### config.mk
export PLATFORM = asap7
export DESIGN_NAME = bram_stream_reader
export DESIGN_NICKNAME = d
export VERILOG_FILES = /design/src/rtl/bram_stream_reader.sv
export SDC_FILE = /design/constraint.sdc
export NUM_CORES = 1
export LEC_CHECK = 0
export BUFFER_PORTS_ARGS = -buffer_cell BUFx4_ASAP7_75t_R
export CAP_MARGIN = 10
export CORE_MARGIN = 1
export CORE_UTILIZATION = 50
export CORNER = TC
export DETAILED_ROUTE_END_ITERATION = 6
export MAX_ROUTING_LAYER = M5
export PLACE_DENSITY = 0.83
export SLEW_MARGIN = 20
export SYNTH_ARGS = -nofsm -noshare
export SYNTH_HDL_FRONTEND = slang
export SYNTH_SLANG_ARGS = --single-unit
### constraint.sdc
# times in ps, capacitances in fF
create_clock -name clk -period 720 [get_ports clk]
set_clock_uncertainty 20 [all_clocks]
set_input_delay 72 -clock clk [delete_from_list [all_inputs] [get_ports clk]]
set_output_delay 72 -clock clk [all_outputs]
set_load 2 [all_outputs]
### src/rtl/bram_stream_reader.sv
// Reads the circular capture BRAM behind the writer and streams fixed-size packets over AXI4-Stream.
// Optional sticky lap alarm: define READER_OVERRUN_DETECT_EN.
module bram_stream_reader #(
  parameter int BRAM_ADDR_WIDTH  = 16,
  parameter int BRAM_DEPTH_WORDS = 16384,
  parameter int PACKET_WORDS     = 144,
  parameter int OUT_BUF_DEPTH    = 4
) (
  input  logic                       clk,
  input  logic                       rst,
  input  logic                       enable,
  input  logic [13:0]                wr_addr,
  output logic                       bram_clk,
  output logic                       bram_rst,
  output logic [BRAM_ADDR_WIDTH-1:0] bram_addr,
  output logic [31:0]                bram_din,
  output logic [3:0]                 bram_we,
  output logic                       bram_en,
  input  logic [31:0]                bram_dout,
  output logic [31:0]                m_axis_tdata,
  output logic                       m_axis_tvalid,
  input  logic                       m_axis_tready,
  output logic                       m_axis_tlast,
  output logic [13:0]                rd_addr_o,
  output logic [14:0]                words_available,
  output logic [31:0]                packets_sent,
  output logic                       busy,
  output logic                       overrun
);

  localparam int CW = $clog2(PACKET_WORDS + 1);
  localparam int PW = $clog2(OUT_BUF_DEPTH);
  localparam int OW = $clog2(OUT_BUF_DEPTH + 1);

  typedef enum logic [1:0] {IDLE, READ, DRAIN} state_t;

  state_t          state, state_next;
  logic [13:0]     rd_addr;
  logic [CW-1:0]   issue_cnt;
  logic            inflight, inflight_last;
  logic [31:0]     buf_data [OUT_BUF_DEPTH];
  logic            buf_last [OUT_BUF_DEPTH];
  logic [PW-1:0]   head, tail;
  logic [OW-1:0]   occ;
  logic            issue, pop, push;
  logic [OW:0]     used;
  logic [14:0]     wr_ext, rd_ext, wa_next;

  assign bram_clk      = clk;
  assign bram_rst      = rst;
  assign bram_addr     = BRAM_ADDR_WIDTH'({rd_addr, 2'b00});
  assign bram_din      = 32'd0;
  assign bram_we       = 4'd0;
  assign bram_en       = issue;
  assign rd_addr_o     = rd_addr;
  assign m_axis_tvalid = (occ != '0);
  assign m_axis_tdata  = buf_data[head];
  assign m_axis_tlast  = buf_last[head];
  assign busy          = (state != IDLE) || (occ != '0);

  assign pop  = m_axis_tvalid & m_axis_tready;
  assign push = inflight;
  // Slots committed after this cycle; a pop frees its slot for an issue in the same cycle.
  assign used = {1'b0, occ} + {{OW{1'b0}}, inflight} - {{OW{1'b0}}, pop};

  assign wr_ext  = {1'b0, wr_addr};
  assign rd_ext  = {1'b0, rd_addr};
  assign wa_next = (wr_ext >= rd_ext) ? (wr_ext - rd_ext)
                                      : (wr_ext + 15'(BRAM_DEPTH_WORDS) - rd_ext);

  always_comb begin
    state_next = state;
    issue      = 1'b0;
    case (state)
      IDLE: if (enable && words_available >= 15'(PACKET_WORDS)) state_next = READ;
      READ: begin
        if (issue_cnt < CW'(PACKET_WORDS) && used < (OW+1)'(OUT_BUF_DEPTH)) issue = 1'b1;
        if (issue && issue_cnt == CW'(PACKET_WORDS - 1)) state_next = DRAIN;
      end
      DRAIN: if (pop && m_axis_tlast) state_next = IDLE;
      default: state_next = IDLE;
    endcase
  end

  always_ff @(posedge clk or posedge rst) begin
    if (rst) begin
      state           <= IDLE;
      rd_addr         <= '0;
      issue_cnt       <= '0;
      inflight        <= 1'b0;
      inflight_last   <= 1'b0;
      words_available <= '0;
      packets_sent    <= '0;
    end else begin
      state           <= state_next;
      words_available <= wa_next;
      inflight        <= issue;
      inflight_last   <= issue && (issue_cnt == CW'(PACKET_WORDS - 1));
      if (state == IDLE && state_next == READ) issue_cnt <= '0;
      else if (issue)                          issue_cnt <= issue_cnt + CW'(1);
      if (issue) rd_addr <= (rd_addr == 14'(BRAM_DEPTH_WORDS - 1)) ? '0 : rd_addr + 14'd1;
      if (state == DRAIN && pop && m_axis_tlast) packets_sent <= packets_sent + 32'd1;
    end
  end

  always_ff @(posedge clk or posedge rst) begin
    if (rst) begin
      head <= '0;
      tail <= '0;
      occ  <= '0;
      for (int i = 0; i < OUT_BUF_DEPTH; i++) begin
        buf_data[i] <= '0;
        buf_last[i] <= 1'b0;
      end
    end else begin
      if (push) begin
        buf_data[tail] <= bram_dout;
        buf_last[tail] <= inflight_last;
        tail <= (tail == PW'(OUT_BUF_DEPTH - 1)) ? '0 : tail + PW'(1);
      end
      if (pop) head <= (head == PW'(OUT_BUF_DEPTH - 1)) ? '0 : head + PW'(1);
      occ <= occ + OW'(push) - OW'(pop);
    end
  end

`ifdef READER_OVERRUN_DETECT_EN
  // Writer within one packet of lapping the reader; held until reset.
  always_ff @(posedge clk or posedge rst) begin
    if (rst)                                                               overrun <= 1'b0;
    else if (words_available >= 15'(BRAM_DEPTH_WORDS - PACKET_WORDS)) overrun <= 1'b1;
  end
`else
  assign overrun = 1'b0;
`endif

endmodule

==> impl_metrics.tcl, run 1 <==
set metrics [dict create \
    status "completed" \
    power_mw 2.02 \
    syn-cell-area_um2 166 \
    hold_violations 0 \
    coreArea_um2 329 \
    fmax_ghz 1.59 \
    cp_top_family "simple AND/OR/NAND/NOR gates" \
    fin_tns_setup_ps 0 \
    via_count 11100 \
    n_antenna_cell 0 \
    wl_m2_um 1160 \
    synthTopCellsByArea "DFFASRHQNx1, NAND2x1, OA21x2" \
    wl_um 3120 \
    ys_types 38 \
    pin_count 202 \
    drt_iter0_drc 238 \
    path_buf_inv 3 \
    final_cells 1681 \
    clock_path_buffers 3 \
    vdd_drop_max_mv 2.50 \
    place_area_um2 190 \
    synthArstFlopShare_pct 100 \
    synth.avg_cell_area_um2 0.147 \
    insertion_delay_ps 98 \
    drc 0 \
    gp_congestion 0.596 \
    synthFlopType "DFFASRHQNx1" \
    hpwl_um 2060 \
    dieArea_um2 410 \
    cts_tree "built" \
    hold_ws_ps 5.64 \
    period_share_pct 87.2 \
    cts_resized 0 \
    power.density_nw_per_um2 10000 \
    portBuffers 161 \
    drive_above_1_share_pct 39.4 \
    rsz0062_at_grt "no" \
    cp_cell_sequence "NAND3x1, AND3x1, AO21x1, NAND2x1, FAx1, INVx1, OR3x1, AO221x1, INVx1, BUFx4" \
    cp.required_ps 628 \
    synth_seq_cells 211 \
    top_layer "M5" \
    synthCells 1133 \
    relSlewSlack_pct 5.28 \
    placed_cells 1568 \
    dr.pass1.iters 3 \
    path_clk_slew_ps 16 \
    wl_m4_um 291 \
    p_leak_nw 142 \
    crit_path_end_kind "output port" \
    synth-seq-area-share_pct 48.1 \
    cp_max_fo 14 \
    post_cts.repair.setup_buffers 0 \
    setup_viol 0 \
    grt_max_degree 111 \
    final_max_slew_viol_count 0 \
    h-tree-depth 1 \
    cts_inserted_buffers 27 \
    root_buffer "BUFx4" \
    wl_per_cell_um 1.86 \
    fin_area_um2 202 \
    viasPerCell 6.59 \
    fp-row-count 67 \
    critPathLaunchType "flip-flop" \
    netlist.area_leader.share_pct 48.1 \
    die_y_um 20.2 \
    cp.arrival_ps 536 \
    grt_overflow 0 \
    maxCapViolations 0 \
    grt_pass1_vias 10500 \
    max_stage_delay_ps 83 \
    worst_pin_slew_ps 303 \
    wl_m3_um 1540 \
    gr-usage-all-layers_pct 11.9 \
    grt_pass1_wl_um 5070 \
    die-width_um 20.2 \
    slowest_stage "DFFASRHQNx1" \
    area_delta_synth_final_pct 21.4 \
    utilization_pct 61.4 \
    layout_setup_ws_ps 92.4 \
    min_period_ps 628 \
    final_nets 1583 \
    crit_top_cell "INVx1" \
    initial_core_util_pct 50.5 \
    ant_nets 0 \
    synth_warnings 1 \
    hold_class "in2reg" \
    dp_slack_ps 178 \
    worstSetupPathType "reg2out" \
    yosysTopAreaCell "DFFASRHQNx1" \
]
-- logic make-up (layout without fill, tap and decap cells) --
kind of cell | after synthesis | after routing | synth area share (%)
buffers and inverters | 232 | 397 | 8.23
AOI/OAI and AO/OA | 277 | 277 | 18.2
xor gates and xnor gates | 70 | 70 | 6.77
and+or+nand+nor | 332 | 332 | 17.9
DFF | 211 | 211 | 48.1
other | 2 | 251 | 0.0526
adders and majority gates | 9 | 9 | 0.798
-- cell usage after synthesis (2+ instances only) --
| master | count |
|---|---|
| AND3x1 | 13 |
| NOR2x1 | 12 |
| AOI211x1 | 2 |
| FAx1 | 2 |
| OAI21x1 | 41 |
| AO22x1 | 2 |
| AO21x1 | 42 |
| OR4x1 | 20 |
| OA21x2 | 136 |
| OR3x1 | 34 |
| DFFASRHQNx1 | 211 |
| MAJx2 | 7 |
| XOR2x2 | 17 |
| OR5x1 | 4 |
| OR2x2 | 44 |
| INVx1 | 113 |
| NAND2x1 | 172 |
| AND4x1 | 3 |
| XNOR2x2 | 50 |
| OA211x2 | 36 |
| BUFx2 | 118 |
| AOI21x1 | 5 |
| NAND3x1 | 2 |
| AND2x2 | 24 |
| AO211x2 | 5 |
| XNOR2x1 | 3 |
| AO221x1 | 4 |
-- final timing paths --
check                             start       endpoint  slack, ps  depth (start not counted)
max                              occ[1]        bram_en         92                         10
min in group asynchronous           rst   buf_data[59]         13                          4
min reg2reg                issue_cnt[3]   issue_cnt[3]         39                          1
max in group asynchronous           rst  buf_data[100]        503                          7
min                        bram_dout[8]  buf_data[104]          6                          3
max reg2reg                      occ[1]   rd_addr_o[8]        171                         11
-- cells in the final DEF (no fill, tap or decap), types with 2 or more instances in the layout --
| master | netlist | final |
|---|---|---|
| AO211x2 | 5 | 5 |
| TIELOx1 | 1 | 40 |
| BUFx3 | 0 | 8 |
| OR5x1 | 4 | 4 |
| INVx1 | 113 | 111 |
| XOR2x2 | 17 | 17 |
| BUFx8 | 0 | 28 |
| OR2x2 | 44 | 44 |
| BUFx2 | 118 | 77 |
| BUFx6f | 1 | 4 |
| AND2x2 | 24 | 24 |
| AO221x1 | 4 | 4 |
| OA21x2 | 136 | 136 |
| AND4x1 | 3 | 3 |
| OR3x1 | 34 | 34 |
| MAJx2 | 7 | 7 |
| OA211x2 | 36 | 36 |
| OR4x1 | 20 | 20 |
| AOI211x1 | 2 | 2 |
| NAND3x1 | 2 | 2 |
| DFFASRHQNx1 | 211 | 211 |
| FAx1 | 2 | 2 |
| XNOR2x1 | 3 | 3 |
| TIEHIx1 | 1 | 211 |
| AND3x1 | 13 | 13 |
| AOI21x1 | 5 | 5 |
| AO21x1 | 42 | 42 |
| BUFx24 | 0 | 2 |
| BUFx4 | 0 | 164 |
| OAI21x1 | 41 | 41 |
| NOR2x1 | 12 | 12 |
| AO22x1 | 2 | 2 |
| NAND2x1 | 172 | 172 |
| XNOR2x2 | 50 | 50 |
-- what timing repair did --
action                                 4_1_cts  5_1_grt
hold buffers                                38       26
setup endpoints to repair                    0        0
endpoints found under the hold margin      175       88
-- tightest hold or removal path, cell delays in order --
cell and delay, ps:
BUFx2 15, BUFx4 27, OA21x2 24
-- flip-flops by register name, summed over array words and instances, names as in the netlist --
signal and cells:
buf_data 128, buf_last 4, head 2, inflight 1
inflight_last 1, issue_cnt 8, occ 3, packets_sent 32
rd_addr_o 14, state 2, tail 2, words_available 14
-- power by group --
group          internal (mW)  switching [mW]  leakage [nW]
Clock                  0.159           0.123          8.20
Sequential             0.556           0.128          38.3
Combinational          0.592           0.464          95.6
-- area by class of cell --
| type | instances | area, um2 |
|---|---|---|
| inverters | 113 | 5.00 |
| flip-flops and latches | 211 | 80.0 |
| well taps | 134 | 3.91 |
| multi-input cells | 688 | 72.6 |
| clock inverters | 1 | 0.117 |
| fillers | 1623 | 127 |
| repair buffers | 238 | 23.2 |
| tie cells | 251 | 11.0 |
| clock buffers | 45 | 6.25 |
-- routing by layer --
layer  track usage (%)  vias to the layer above
M4                2.31                      155
M3                18.7                      666
M7                   -                        -
M2                21.5                     6089
M5                2.23                        0
M1                   -                     4175
M6                   -                        0
Power figures use the tool's default switching activity.
==> run 2, diff against run 1 <==
Settings changed: CORE_ASPECT_RATIO from default to 1.2.
==> impl_metrics.tcl, run 2 (same netlist as run 1, synthesis figures left out) <==
set metrics [dict create \
    status "completed" \
    dieArea_um2 410 \
    cp.required_ps 628 \
    place_area_um2 190 \
    cp.arrival_ps 528 \
    post_cts.repair.setup_buffers 0 \
    final_cells 1667 \
    power.density_nw_per_um2 10100 \
    largest_register_ffs 128 \
    ant_nets 0 \
    fin_area_um2 200 \
    worst_pin_slew_ps 265 \
    grt_pass1_vias 10500 \
    insertion_delay_ps 95 \
    die_y_um 22.0 \
    min_period_ps 620 \
    r2r_setup_slack_ps 173 \
    h-tree-depth 1 \
    hold_class "in2reg" \
    worstSetupPathType "reg2out" \
    viasPerCell 6.54 \
    area_delta_synth_final_pct 20.0 \
    wl_per_cell_um 1.88 \
    critPathLaunchType "flip-flop" \
    layout_setup_ws_ps 99.6 \
    maxCapViolations 0 \
    placed_cells 1580 \
    wl_um 3140 \
    top_regs "buf_data (128), packets_sent (32)" \
    setup_viol 0 \
    rsz0062_at_grt "no" \
    cts_tree "built" \
    cts_inserted_buffers 25 \
    clock_path_buffers 3 \
    via_count 10900 \
    pin_count 202 \
    grt_max_degree 99 \
    gr-usage-all-layers_pct 12.1 \
    cp_max_fo 14 \
    period_share_pct 86.2 \
    fmax_ghz 1.61 \
    relSlewSlack_pct 17.2 \
    largest_register "buf_data" \
    cts_hold_buf 38 \
    die-width_um 18.7 \
    cts_resized 0 \
    hold_violations 0 \
    grt_overflow 0 \
    path_clk_slew_ps 16 \
    root_buffer "BUFx4" \
    gp_congestion 0.591 \
    grt_pass1_wl_um 5100 \
    drc 0 \
    final_nets 1556 \
    vdd_drop_max_mv 5.12 \
    drt_iter0_drc 203 \
    hold_ws_ps 7.06 \
    p_leak_nw 139 \
    final_max_slew_viol_count 0 \
    coreArea_um2 327 \
    drive_above_1_share_pct 38.4 \
    crit_path_end_kind "output port" \
    dr.pass1.iters 4 \
    hpwl_um 2080 \
    fp-row-count 73 \
    fin_tns_setup_ps 0 \
    n_antenna_cell 0 \
    initial_core_util_pct 50.9 \
    layout_common_cells "DFFASRHQNx1, TIEHIx1, NAND2x1, BUFx4, OA21x2" \
    portBuffers 161 \
    dp_slack_ps 183 \
]
-- run 2: path summary, 6_finish.rpt --
| check | cells after the start | startpoint | endpoint |
|---|---|---|---|
| hold / removal | 3 | bram_dout[1] | buf_data[65] |
| setup reg to reg | 11 | occ[1] | rd_addr_o[8] |
| hold reg to reg | 1 | issue_cnt[3] | issue_cnt[3] |
| max in group asynchronous | 5 | rst | buf_data[12] |
| setup / recovery | 10 | occ[1] | bram_en |
| min in group asynchronous | 4 | rst | words_available[0] |
-- run 2: per-layer routing --
layer  wire (um)  up-vias  GRT usage [%]
M3          1610      645           19.7
M6             0        0              -
M1             -     4122              -
M7             0        -              -
M5            97        0           1.94
M2          1120     6031           20.8
M4           317      111           2.68
-- run 2: where the power goes --
part | internal [mW] | total, mW | switching, mW
Sequential | 0.556 | 0.685 | 0.130
Clock | 0.161 | 0.281 | 0.120
Combinational | 0.585 | 1.05 | 0.461
-- run 2: per-stage QoR --
step	utilization (%)	power, mW
5_1_grt	61.1	2.09
2_1_floorplan	-	1.53
6_report	61.1	2.01
3_3_place_gp	58.2	1.73
3_5_place_dp	58.2	1.74
4_1_cts	61.0	2.02
-- run 2: worst max-delay path: stages, from the launching register on --
cell	delay, ps
DFFASRHQNx1	83
NAND3x1	40
AND3x1	40
AO21x1	26
NAND2x1	14
FAx1	32
INVx1	22
OR3x1	37
AO221x1	72
INVx1	30
BUFx4	33
-- run 2: cell type report --
class                           instances  area, um2
Fill cell                            1600        127
Clock inverter                          1     0.0729
Clock buffer                           44       6.31
Multi-Input combinational cell        688       72.6
Sequential cell                       211       80.0
Tap cell                              146       4.26
Tie cell                              251       11.0
Inverter                              113       5.00
Timing Repair Buffer                  213       20.5
==> run 3, diff against run 2 <==
Settings changed: BUFFER_PORTS_ARGS -buffer_cell BUFx4_ASAP7_75t_R to default, DONT_BUFFER_PORTS from default to 1, PLACE_DENSITY 0.83 to 0.78, SETUP_SLACK_MARGIN from default to 5.0.
==> impl_metrics.tcl, run 3 (same netlist as run 1, synthesis figures left out) <==
set metrics [dict create \
    hold_ws_ps 5.88 \
    clock_path_buffers 3 \
    path_buf_inv 2 \
    fin_area_um2 192 \
    n_antenna_cell 0 \
    fp-row-count 73 \
    wl_per_cell_um 1.97 \
    fillers 1598 \
    gr-usage-all-layers_pct 12.4 \
    area_delta_synth_final_pct 15.7 \
    ant_nets 0 \
    via_count 10700 \
    setup_viol 0 \
    viasPerCell 6.60 \
    fin_tns_setup_ps 0 \
    pin_count 202 \
    wl_m4_um 354 \
    drive_above_1_share_pct 36.8 \
    dieArea_um2 410 \
    hold_violations 0 \
    portBuffers 0 \
    power.density_nw_per_um2 10000 \
    grt_pass1_vias 10400 \
    place_area_um2 174 \
    vdd_drop_max_mv 4.40 \
    die_y_um 22.0 \
    fmax_ghz 1.63 \
    p_sw_mw 0.705 \
    drt_iter0_drc 134 \
    insertion_delay_ps 100 \
    maxCapViolations 0 \
    placed_cells 1419 \
    p_sw_share_pct 36.6 \
    final_cells 1628 \
    dr.pass1.iters 4 \
    top_layer "M5" \
    cts_num_sinks 211 \
    period_share_pct 85.1 \
    worst_pin_slew_ps 243 \
    h-tree-depth 1 \
    relSlewSlack_pct 24.1 \
    cp_max_fo 14 \
    wl_m3_um 1610 \
    final_max_slew_viol_count 0 \
    slowest_stage "DFFASRHQNx1" \
    cts_inserted_buffers 25 \
    cp_cell_sequence "NAND3x1, AND3x1, AO21x1, NAND2x1, FAx1, INVx1, OR3x1, AO221x1, INVx1" \
    utilization_pct 58.9 \
    p_int_mw 1.22 \
    top_regs "buf_data (128), packets_sent (32)" \
    wl_um 3200 \
    cts_tree "built" \
    largest_register "buf_data" \
    hold_class "in2reg" \
    critPathLaunchType "flip-flop" \
    drc 0 \
    path_clk_slew_ps 16 \
    cp.arrival_ps 520 \
    wl_m2_um 1120 \
    cp.required_ps 628 \
    p_leak_nw 125 \
    max_stage_delay_ps 82 \
    root_buffer "BUFx4" \
    gp_congestion 0.590 \
    crit_top_cell "INVx1" \
    initial_core_util_pct 50.9 \
    worstSetupPathType "reg2out" \
    hpwl_um 2020 \
    grt_max_degree 106 \
    crit_path_end_kind "output port" \
    cp_top_family "simple AND/OR/NAND/NOR gates" \
    clkPwrFrac_pct 14.5 \
    combPwrFrac_pct 49.9 \
    largest_register_ffs 128 \
    p_seq_share_pct 35.6 \
    status "completed" \
    coreArea_um2 327 \
    grt_pass1_wl_um 5140 \
    final_nets 1518 \
    rsz0062_at_grt "no" \
    die-width_um 18.7 \
    layout_common_cells "DFFASRHQNx1, TIEHIx1, NAND2x1, BUFx2, OA21x2" \
    min_period_ps 612 \
    grt_overflow 0 \
]
-- run 3: changes by cell type in the layout (fill, tap and decap cells not counted), sizes merged --
cell and change:
BUF -40, INV +1
-- run 3: final timing paths --
kind,start,endpoint,slack (ps),depth (start not counted)
min in group asynchronous,rst,words_available[1],6,4
max in group asynchronous,rst,buf_data[74],583,4
hold / removal,m_axis_tready,inflight_last,6,4
setup / recovery,occ[1],bram_en,108,9
setup reg to reg,occ[1],rd_addr_o[8],168,11
hold reg to reg,issue_cnt[3],issue_cnt[3],38,1
-- run 3: power by group through the flow --
stage	Sequential [mW]	Combinational (mW)	Clock, mW
after floorplan	0.668	0.862	0.00282
after global placement	0.689	0.885	0
after detailed placement	0.691	0.893	0
after CTS	0.684	0.960	0.282
after global routing	0.695	1.01	0.294
final	0.685	0.961	0.279
-- run 3: metal layers --
layer	vias up	GRT usage, %
M3	628	20.0
M7	-	-
M2	5934	20.8
M5	0	2.38
M1	4045	-
M6	0	-
M4	140	3.24
-- run 3: cell type report --
type                       count  area (um2)  area share, %
timing repair buffer         176        13.4           6.96
tie                          251        11.0           5.70
tap                          146        4.26           2.21
clock buffer                  41        6.09           3.17
multi-input combinational    688        72.6           37.7
sequential                   211        80.0           41.6
clock inverter                 2       0.175         0.0909
inverter                     113        5.00           2.60
-- run 3: through the flow --
step,power [mW],worst slack (ps)
after floorplan,1.53,48.8
after global placement,1.57,183
after detailed placement,1.58,172
after CTS,1.93,102
after global routing,2.00,83.3
final,1.92,108
-- run 3: what timing repair did --
item                      CTS  global route
setup buffers               0             0
hold endpoints to repair  221             2
hold buffers              162             2
-- run 3: worst reg2reg max path: cells and delay by family (launching register included) --
kind / cells / stage delay [ps]
xor gates and xnor gates: 1 / 29
AOI/OAI and AO/OA: 2 / 99
and+or+nand+nor: 6 / 250
buffers and inverters: 1 / 21
adders and majority gates: 1 / 31
DFF: 1 / 82
